$ cat src/rtl/bcd_pkg.sv
// rtl/bcd_pkg.sv - shared types and constants for the BCD-to-binary converter
package bcd_pkg;

  localparam int BCD_DIGIT_W     = 4;
  localparam int BCD_DIGITS_DFLT = 3;
  localparam int BIN_W_DFLT      = 10;

  typedef enum logic [1:0] {
    ST_IDLE  = 2'd0,
    ST_SHIFT = 2'd1,
    ST_DONE  = 2'd2
  } state_e;

  function automatic logic digit_invalid(input logic [BCD_DIGIT_W-1:0] digit);
    return digit > 4'd9;
  endfunction

endpackage

$ cat src/rtl/bcd_digit_adj.sv
// rtl/bcd_digit_adj.sv - one-nibble reverse double-dabble correction (>=8 then -3)
module bcd_digit_adj
  import bcd_pkg::*;
(
  input  logic [BCD_DIGIT_W-1:0] nib_i,
  output logic [BCD_DIGIT_W-1:0] nib_o
);

  assign nib_o = (nib_i >= 4'd8) ? (nib_i - 4'd3) : nib_i;

endmodule

$ cat src/rtl/bcd_to_bin.sv
// rtl/bcd_to_bin.sv - iterative packed-BCD to binary converter; BCD_TO_BIN_ERR_CHECK_EN adds invalid-digit detection
module bcd_to_bin
  import bcd_pkg::*;
#(
  parameter int BCD_DIGITS = BCD_DIGITS_DFLT,
  parameter int BIN_W      = BIN_W_DFLT
) (
  input  logic                            clk,
  input  logic                            rst,
  input  logic                            start,
  input  logic [BCD_DIGIT_W*BCD_DIGITS-1:0] bcd_in,
  output logic                            busy,
  output logic                            done,
  output logic [BIN_W-1:0]                bin_out,
  output logic                            err
);

  localparam int BCD_W = BCD_DIGIT_W * BCD_DIGITS;
  localparam int CNT_W = $clog2(BIN_W + 1);

  state_e             state_q, state_d;
  logic [CNT_W-1:0]   cnt_q, cnt_d;
  logic [BCD_W-1:0]   bcd_q, bcd_d;
  logic [BIN_W-1:0]   bin_q, bin_d;
  logic [BIN_W-1:0]   bin_out_q, bin_out_d;
  logic [BCD_W-1:0]   bcd_shift, bcd_adj;
  logic [BIN_W-1:0]   bin_shift;
  logic               last_iter;

  // The shift moves the BCD LSB into the binary MSB; each nibble is then corrected.
  assign bcd_shift = {1'b0, bcd_q[BCD_W-1:1]};
  assign bin_shift = {bcd_q[0], bin_q[BIN_W-1:1]};
  assign last_iter = (cnt_q == CNT_W'(BIN_W - 1));

  for (genvar g = 0; g < BCD_DIGITS; g++) begin : g_adj
    bcd_digit_adj u_adj (
      .nib_i (bcd_shift[g*BCD_DIGIT_W +: BCD_DIGIT_W]),
      .nib_o (bcd_adj[g*BCD_DIGIT_W +: BCD_DIGIT_W])
    );
  end

`ifdef BCD_TO_BIN_ERR_CHECK_EN
  logic err_q, err_d;
  logic operand_invalid;

  always_comb begin
    operand_invalid = 1'b0;
    for (int i = 0; i < BCD_DIGITS; i++) begin
      if (digit_invalid(bcd_in[i*BCD_DIGIT_W +: BCD_DIGIT_W])) operand_invalid = 1'b1;
    end
  end

  assign err = err_q;
`else
  assign err = 1'b0;
`endif

  always_comb begin
    state_d   = state_q;
    cnt_d     = cnt_q;
    bcd_d     = bcd_q;
    bin_d     = bin_q;
    bin_out_d = bin_out_q;
`ifdef BCD_TO_BIN_ERR_CHECK_EN
    err_d     = err_q;
`endif
    case (state_q)
      ST_IDLE: begin
        if (start) begin
          bcd_d   = bcd_in;
          bin_d   = '0;
          cnt_d   = '0;
          state_d = ST_SHIFT;
`ifdef BCD_TO_BIN_ERR_CHECK_EN
          if (operand_invalid) begin
            state_d   = ST_DONE;
            bin_out_d = '0;
            err_d     = 1'b1;
          end
`endif
        end
      end
      ST_SHIFT: begin
        bcd_d = bcd_adj;
        bin_d = bin_shift;
        cnt_d = cnt_q + 1'b1;
        if (last_iter) begin
          state_d   = ST_DONE;
          bin_out_d = bin_shift;
`ifdef BCD_TO_BIN_ERR_CHECK_EN
          err_d     = 1'b0;
`endif
        end
      end
      ST_DONE: state_d = ST_IDLE;
      default: state_d = ST_IDLE;
    endcase
  end

  always_ff @(posedge clk) begin
    if (rst) begin
      state_q   <= ST_IDLE;
      cnt_q     <= '0;
      bcd_q     <= '0;
      bin_q     <= '0;
      bin_out_q <= '0;
`ifdef BCD_TO_BIN_ERR_CHECK_EN
      err_q     <= 1'b0;
`endif
    end else begin
      state_q   <= state_d;
      cnt_q     <= cnt_d;
      bcd_q     <= bcd_d;
      bin_q     <= bin_d;
      bin_out_q <= bin_out_d;
`ifdef BCD_TO_BIN_ERR_CHECK_EN
      err_q     <= err_d;
`endif
    end
  end

  assign busy    = (state_q != ST_IDLE);
  assign done    = (state_q == ST_DONE);
  assign bin_out = bin_out_q;

endmodule

$ cat config.mk
export PLATFORM = asap7
export DESIGN_NAME = bcd_to_bin
export DESIGN_NICKNAME = d
export VERILOG_FILES = /design/src/rtl/bcd_pkg.sv /design/src/rtl/bcd_digit_adj.sv /design/src/rtl/bcd_to_bin.sv
export SDC_FILE = /design/constraint.sdc
export NUM_CORES = 1
export LEC_CHECK = 0
export BUFFER_PORTS_ARGS = -buffer_cell BUFx2_ASAP7_75t_R
export CAP_MARGIN = 20
export CORE_ASPECT_RATIO = 0.75
export CORE_MARGIN = 0.75
export CORE_UTILIZATION = 45
export CORNER = BC
export DETAILED_ROUTE_END_ITERATION = 7
export PLACE_DENSITY_LB_ADDON = 0.1
export SLEW_MARGIN = 20
export SYNTH_ARGS = -nofsm -noshare
export SYNTH_HDL_FRONTEND = slang
export SYNTH_SLANG_ARGS = --single-unit
export TNS_END_PERCENT = 100
$ cat constraint.sdc
# times in ps, capacitances in fF
create_clock -name clk -period 255 [get_ports clk]
set_clock_uncertainty 10 [all_clocks]
set_input_delay 12.75 -clock clk [delete_from_list [all_inputs] [get_ports clk]]
set_output_delay 12.75 -clock clk [all_outputs]
set_load 5 [all_outputs]
==> flow_summary.json <==
{
  "slew_viol_final": 0,
  "wl_um": 482,
  "reg2reg_depth": 4,
  "rows": 24,
  "switchingPower_mw": 0.124,
  "fp.dieH_um": 8.20,
  "wl_per_cell_um": 1.73,
  "cts_max_path_buffers": 2,
  "slew_headroom": 0.691,
  "grt_pass1_vias": 1815,
  "dp_hpwl_um": 331,
  "fin_nets": 245,
  "cts_setup_buffers": 0,
  "crit_path_start": "state_q[1]$_SDFFE_PP0P_",
  "final_layout_size_suffix_gt1_frac": 0.398,
  "io_pins": 28,
  "die-area_um2": 85.6,
  "cts_buffers": 5,
  "instances_no_fill": 279,
  "drtIter0Drc": 44,
  "area_growth_pct": 14.8,
  "dp_slack_ps": 36.5,
  "worstSetupPathType": "reg2out",
  "initial_core_util": 0.467,
  "synthCells": 201,
  "die_x_um": 10.4,
  "leakage_nw": 18.2,
  "hold_violations": 0,
  "grt_overflow_total": 0,
  "utilization": 0.536,
  "final_cell_mix": "42 x BUFx2, 37 x DFFHQNx1, 24 x INVx1",
  "cp.required_ps": 232,
  "core_um2": 57.7,
  "r2r_end": "bcd_q[2]$_SDFFE_PP0P_",
  "setup_tns_ps": 0,
  "rrSetupSlack_ps": 36,
  "m3_length_um": 203,
  "cts_tree": "built",
  "synth_cell_types": 30,
  "power_density_nw_per_um2": 16600,
  "swShare": 0.241,
  "antenna_cells": 0,
  "min_from": "bcd_in[4]",
  "crit_fanout": 14,
  "rr_startpoint": "state_q[0]$_SDFFE_PP0P_",
  "comb_power_share": 0.121,
  "end_kind": "primary output",
  "dp_cells": 260,
  "io_buffers": 26,
  "final_common_cell": "BUFx2",
  "cts_root_buffer": "BUFx2",
  "period_share": 0.869,
  "timing.critical_path.to": "done",
  "ctsResizeCount": 0,
  "ys_seq_area_frac": 0.400,
  "htree_levels": 2,
  "ys_warn_count": 1,
  "maxCapViolations": 0,
  "cts_sinks": 37,
  "drc": 0,
  "wl_m4_um": 39,
  "seq_power_share": 0.466,
  "clkSlewWorstSetupHoldPaths_ps": 28,
  "ys_async_sr_fraction": 0,
  "firstDrtPassIters": 3,
  "synthFlopType": "DFFHQNx1",
  "status": "completed",
  "p_int_mw": 0.390,
  "postRouteAntennaNets": 0,
  "clock.fmax_mhz": 4510,
  "synth.avg_cell_area_um2": 0.134,
  "p_clk_frac": 0.413,
  "vias": 1830,
  "rsz0062_at_grt": "no",
  "setup_violations": 0,
  "gr-usage-all-layers": 0.0733,
  "layout_min_cycle_time_ps": 222,
  "fin_ws_ps": 33.4,
  "postCtsHoldBufs": 11,
  "ys_seq_elements": 37,
  "worst_slew_pin_slew_ps": 98.8,
  "clk_latency_ps": 40,
  "worstPathArrival_ps": 199,
  "grt_pass1_wl_um": 804,
  "synth_area_um2": 27.0,
  "ir_worst_vdd_mv": 4.39,
  "grt_max_degree": 20,
  "syn_nets": 216,
  "vias_per_cell": 6.56,
  "start_kind": "flip-flop",
  "wl_m2_um": 220,
  "fillers": 302,
  "gp_congestion": 0.533,
  "hold_path.class": "in2reg"
}
## routing by layer
layer / vias up / global-route usage / share of wire
M4: 24 / 0.0285 / 0.081
M5: 0 / 0.0292 / 0.039
M3: 85 / 0.124 / 0.42
M6: 0 / 0 / 0
M7: - / 0 / 0
M1: 744 / - / -
M2: 977 / 0.178 / 0.46
## critical path: stages (launching register included)
cell	delay, ps
DFFHQNx1	65
INVx1	46
AND2x2	27
BUFx2	19
## flip-flops by register name, indices dropped and copies added (netlist names)
name / count
bcd_q: 12
bin_out: 10
bin_q: 9
cnt_q: 4
state_q: 2
## power by group through the flow
| stage | combinational [mW] | clock [mW] | sequential [mW] |
|---|---|---|---|
| floorplan | 0.0587 | 0 | 0.242 |
| global placement | 0.0578 | 0 | 0.248 |
| detailed placement | 0.0581 | 0 | 0.248 |
| CTS | 0.0620 | 0.213 | 0.239 |
| global route | 0.0654 | 0.219 | 0.240 |
| finish | 0.0622 | 0.213 | 0.239 |
## synthesized netlist by cell type (4+ instances only)
cell | number | area (um2)
DFFHQNx1 | 37 | 10.8
INVx1 | 24 | 1.05
AND2x2 | 14 | 1.22
OA21x2 | 13 | 1.33
BUFx2 | 10 | 0.729
OA211x2 | 10 | 1.17
AND3x1 | 9 | 0.787
AO21x1 | 9 | 0.787
AOI211x1 | 9 | 1.57
OAI22x1 | 9 | 1.31
NOR2x1 | 8 | 0.700
OAI21x1 | 8 | 0.933
NAND2x1 | 7 | 0.612
OR3x1 | 7 | 0.612
BUFx3 | 5 | 0.437
AO32x1 | 4 | 0.467
## worst min-delay path by stage
stage / to / cells after the start
finish: bcd_q[4]$_SDFFE_PP0P_ / 4
global route: bcd_q[11]$_SDFFE_PP0P_ / 4
CTS: bcd_q[10]$_SDFFE_PP0P_ / 5
detailed placement: cnt_q[1]$_SDFFE_PP0P_ / 2
global placement: cnt_q[1]$_SDFFE_PP0P_ / 2
floorplan: bcd_q[3]$_SDFFE_PP0P_ / 1
## per-stage QoR
| step | cell area [um2] | power (mW) | hold slack (ps) |
|---|---|---|---|
| detailed placement | 28.9 | 0.306 | 29.7 |
| global route | 31.0 | 0.525 | 0.941 |
| global placement | 28.9 | 0.306 | 29.4 |
| CTS | 31.0 | 0.514 | 0.835 |
| finish | 31.0 | 0.514 | 0.961 |
| floorplan | 27.0 | 0.301 | -0.568 |
## kinds of logic after synthesis
kind of cell / Yosys count / share of synthesized area
XOR/XNOR: 3 / 0.0178
AND/OR/NAND/NOR: 50 / 0.170
buffers and inverters: 44 / 0.105
other: 1 / 0.00162
AO/OA/AOI/OAI: 66 / 0.305
flip-flops: 37 / 0.400
## final cells by class
cell class | count | area, um2 | share of cell area
Timing Repair Buffer | 41 | 3.05 | 0.0984
Sequential cell | 37 | 10.8 | 0.349
Clock buffer | 8 | 1.27 | 0.0410
Tap cell | 48 | 1.40 | 0.0452
Inverter | 25 | 1.11 | 0.0358
Multi-Input combinational cell | 119 | 13.3 | 0.430
Tie cell | 1 | 0.0437 | 0.00141
Note: power is estimated with default switching activity, not from simulation.
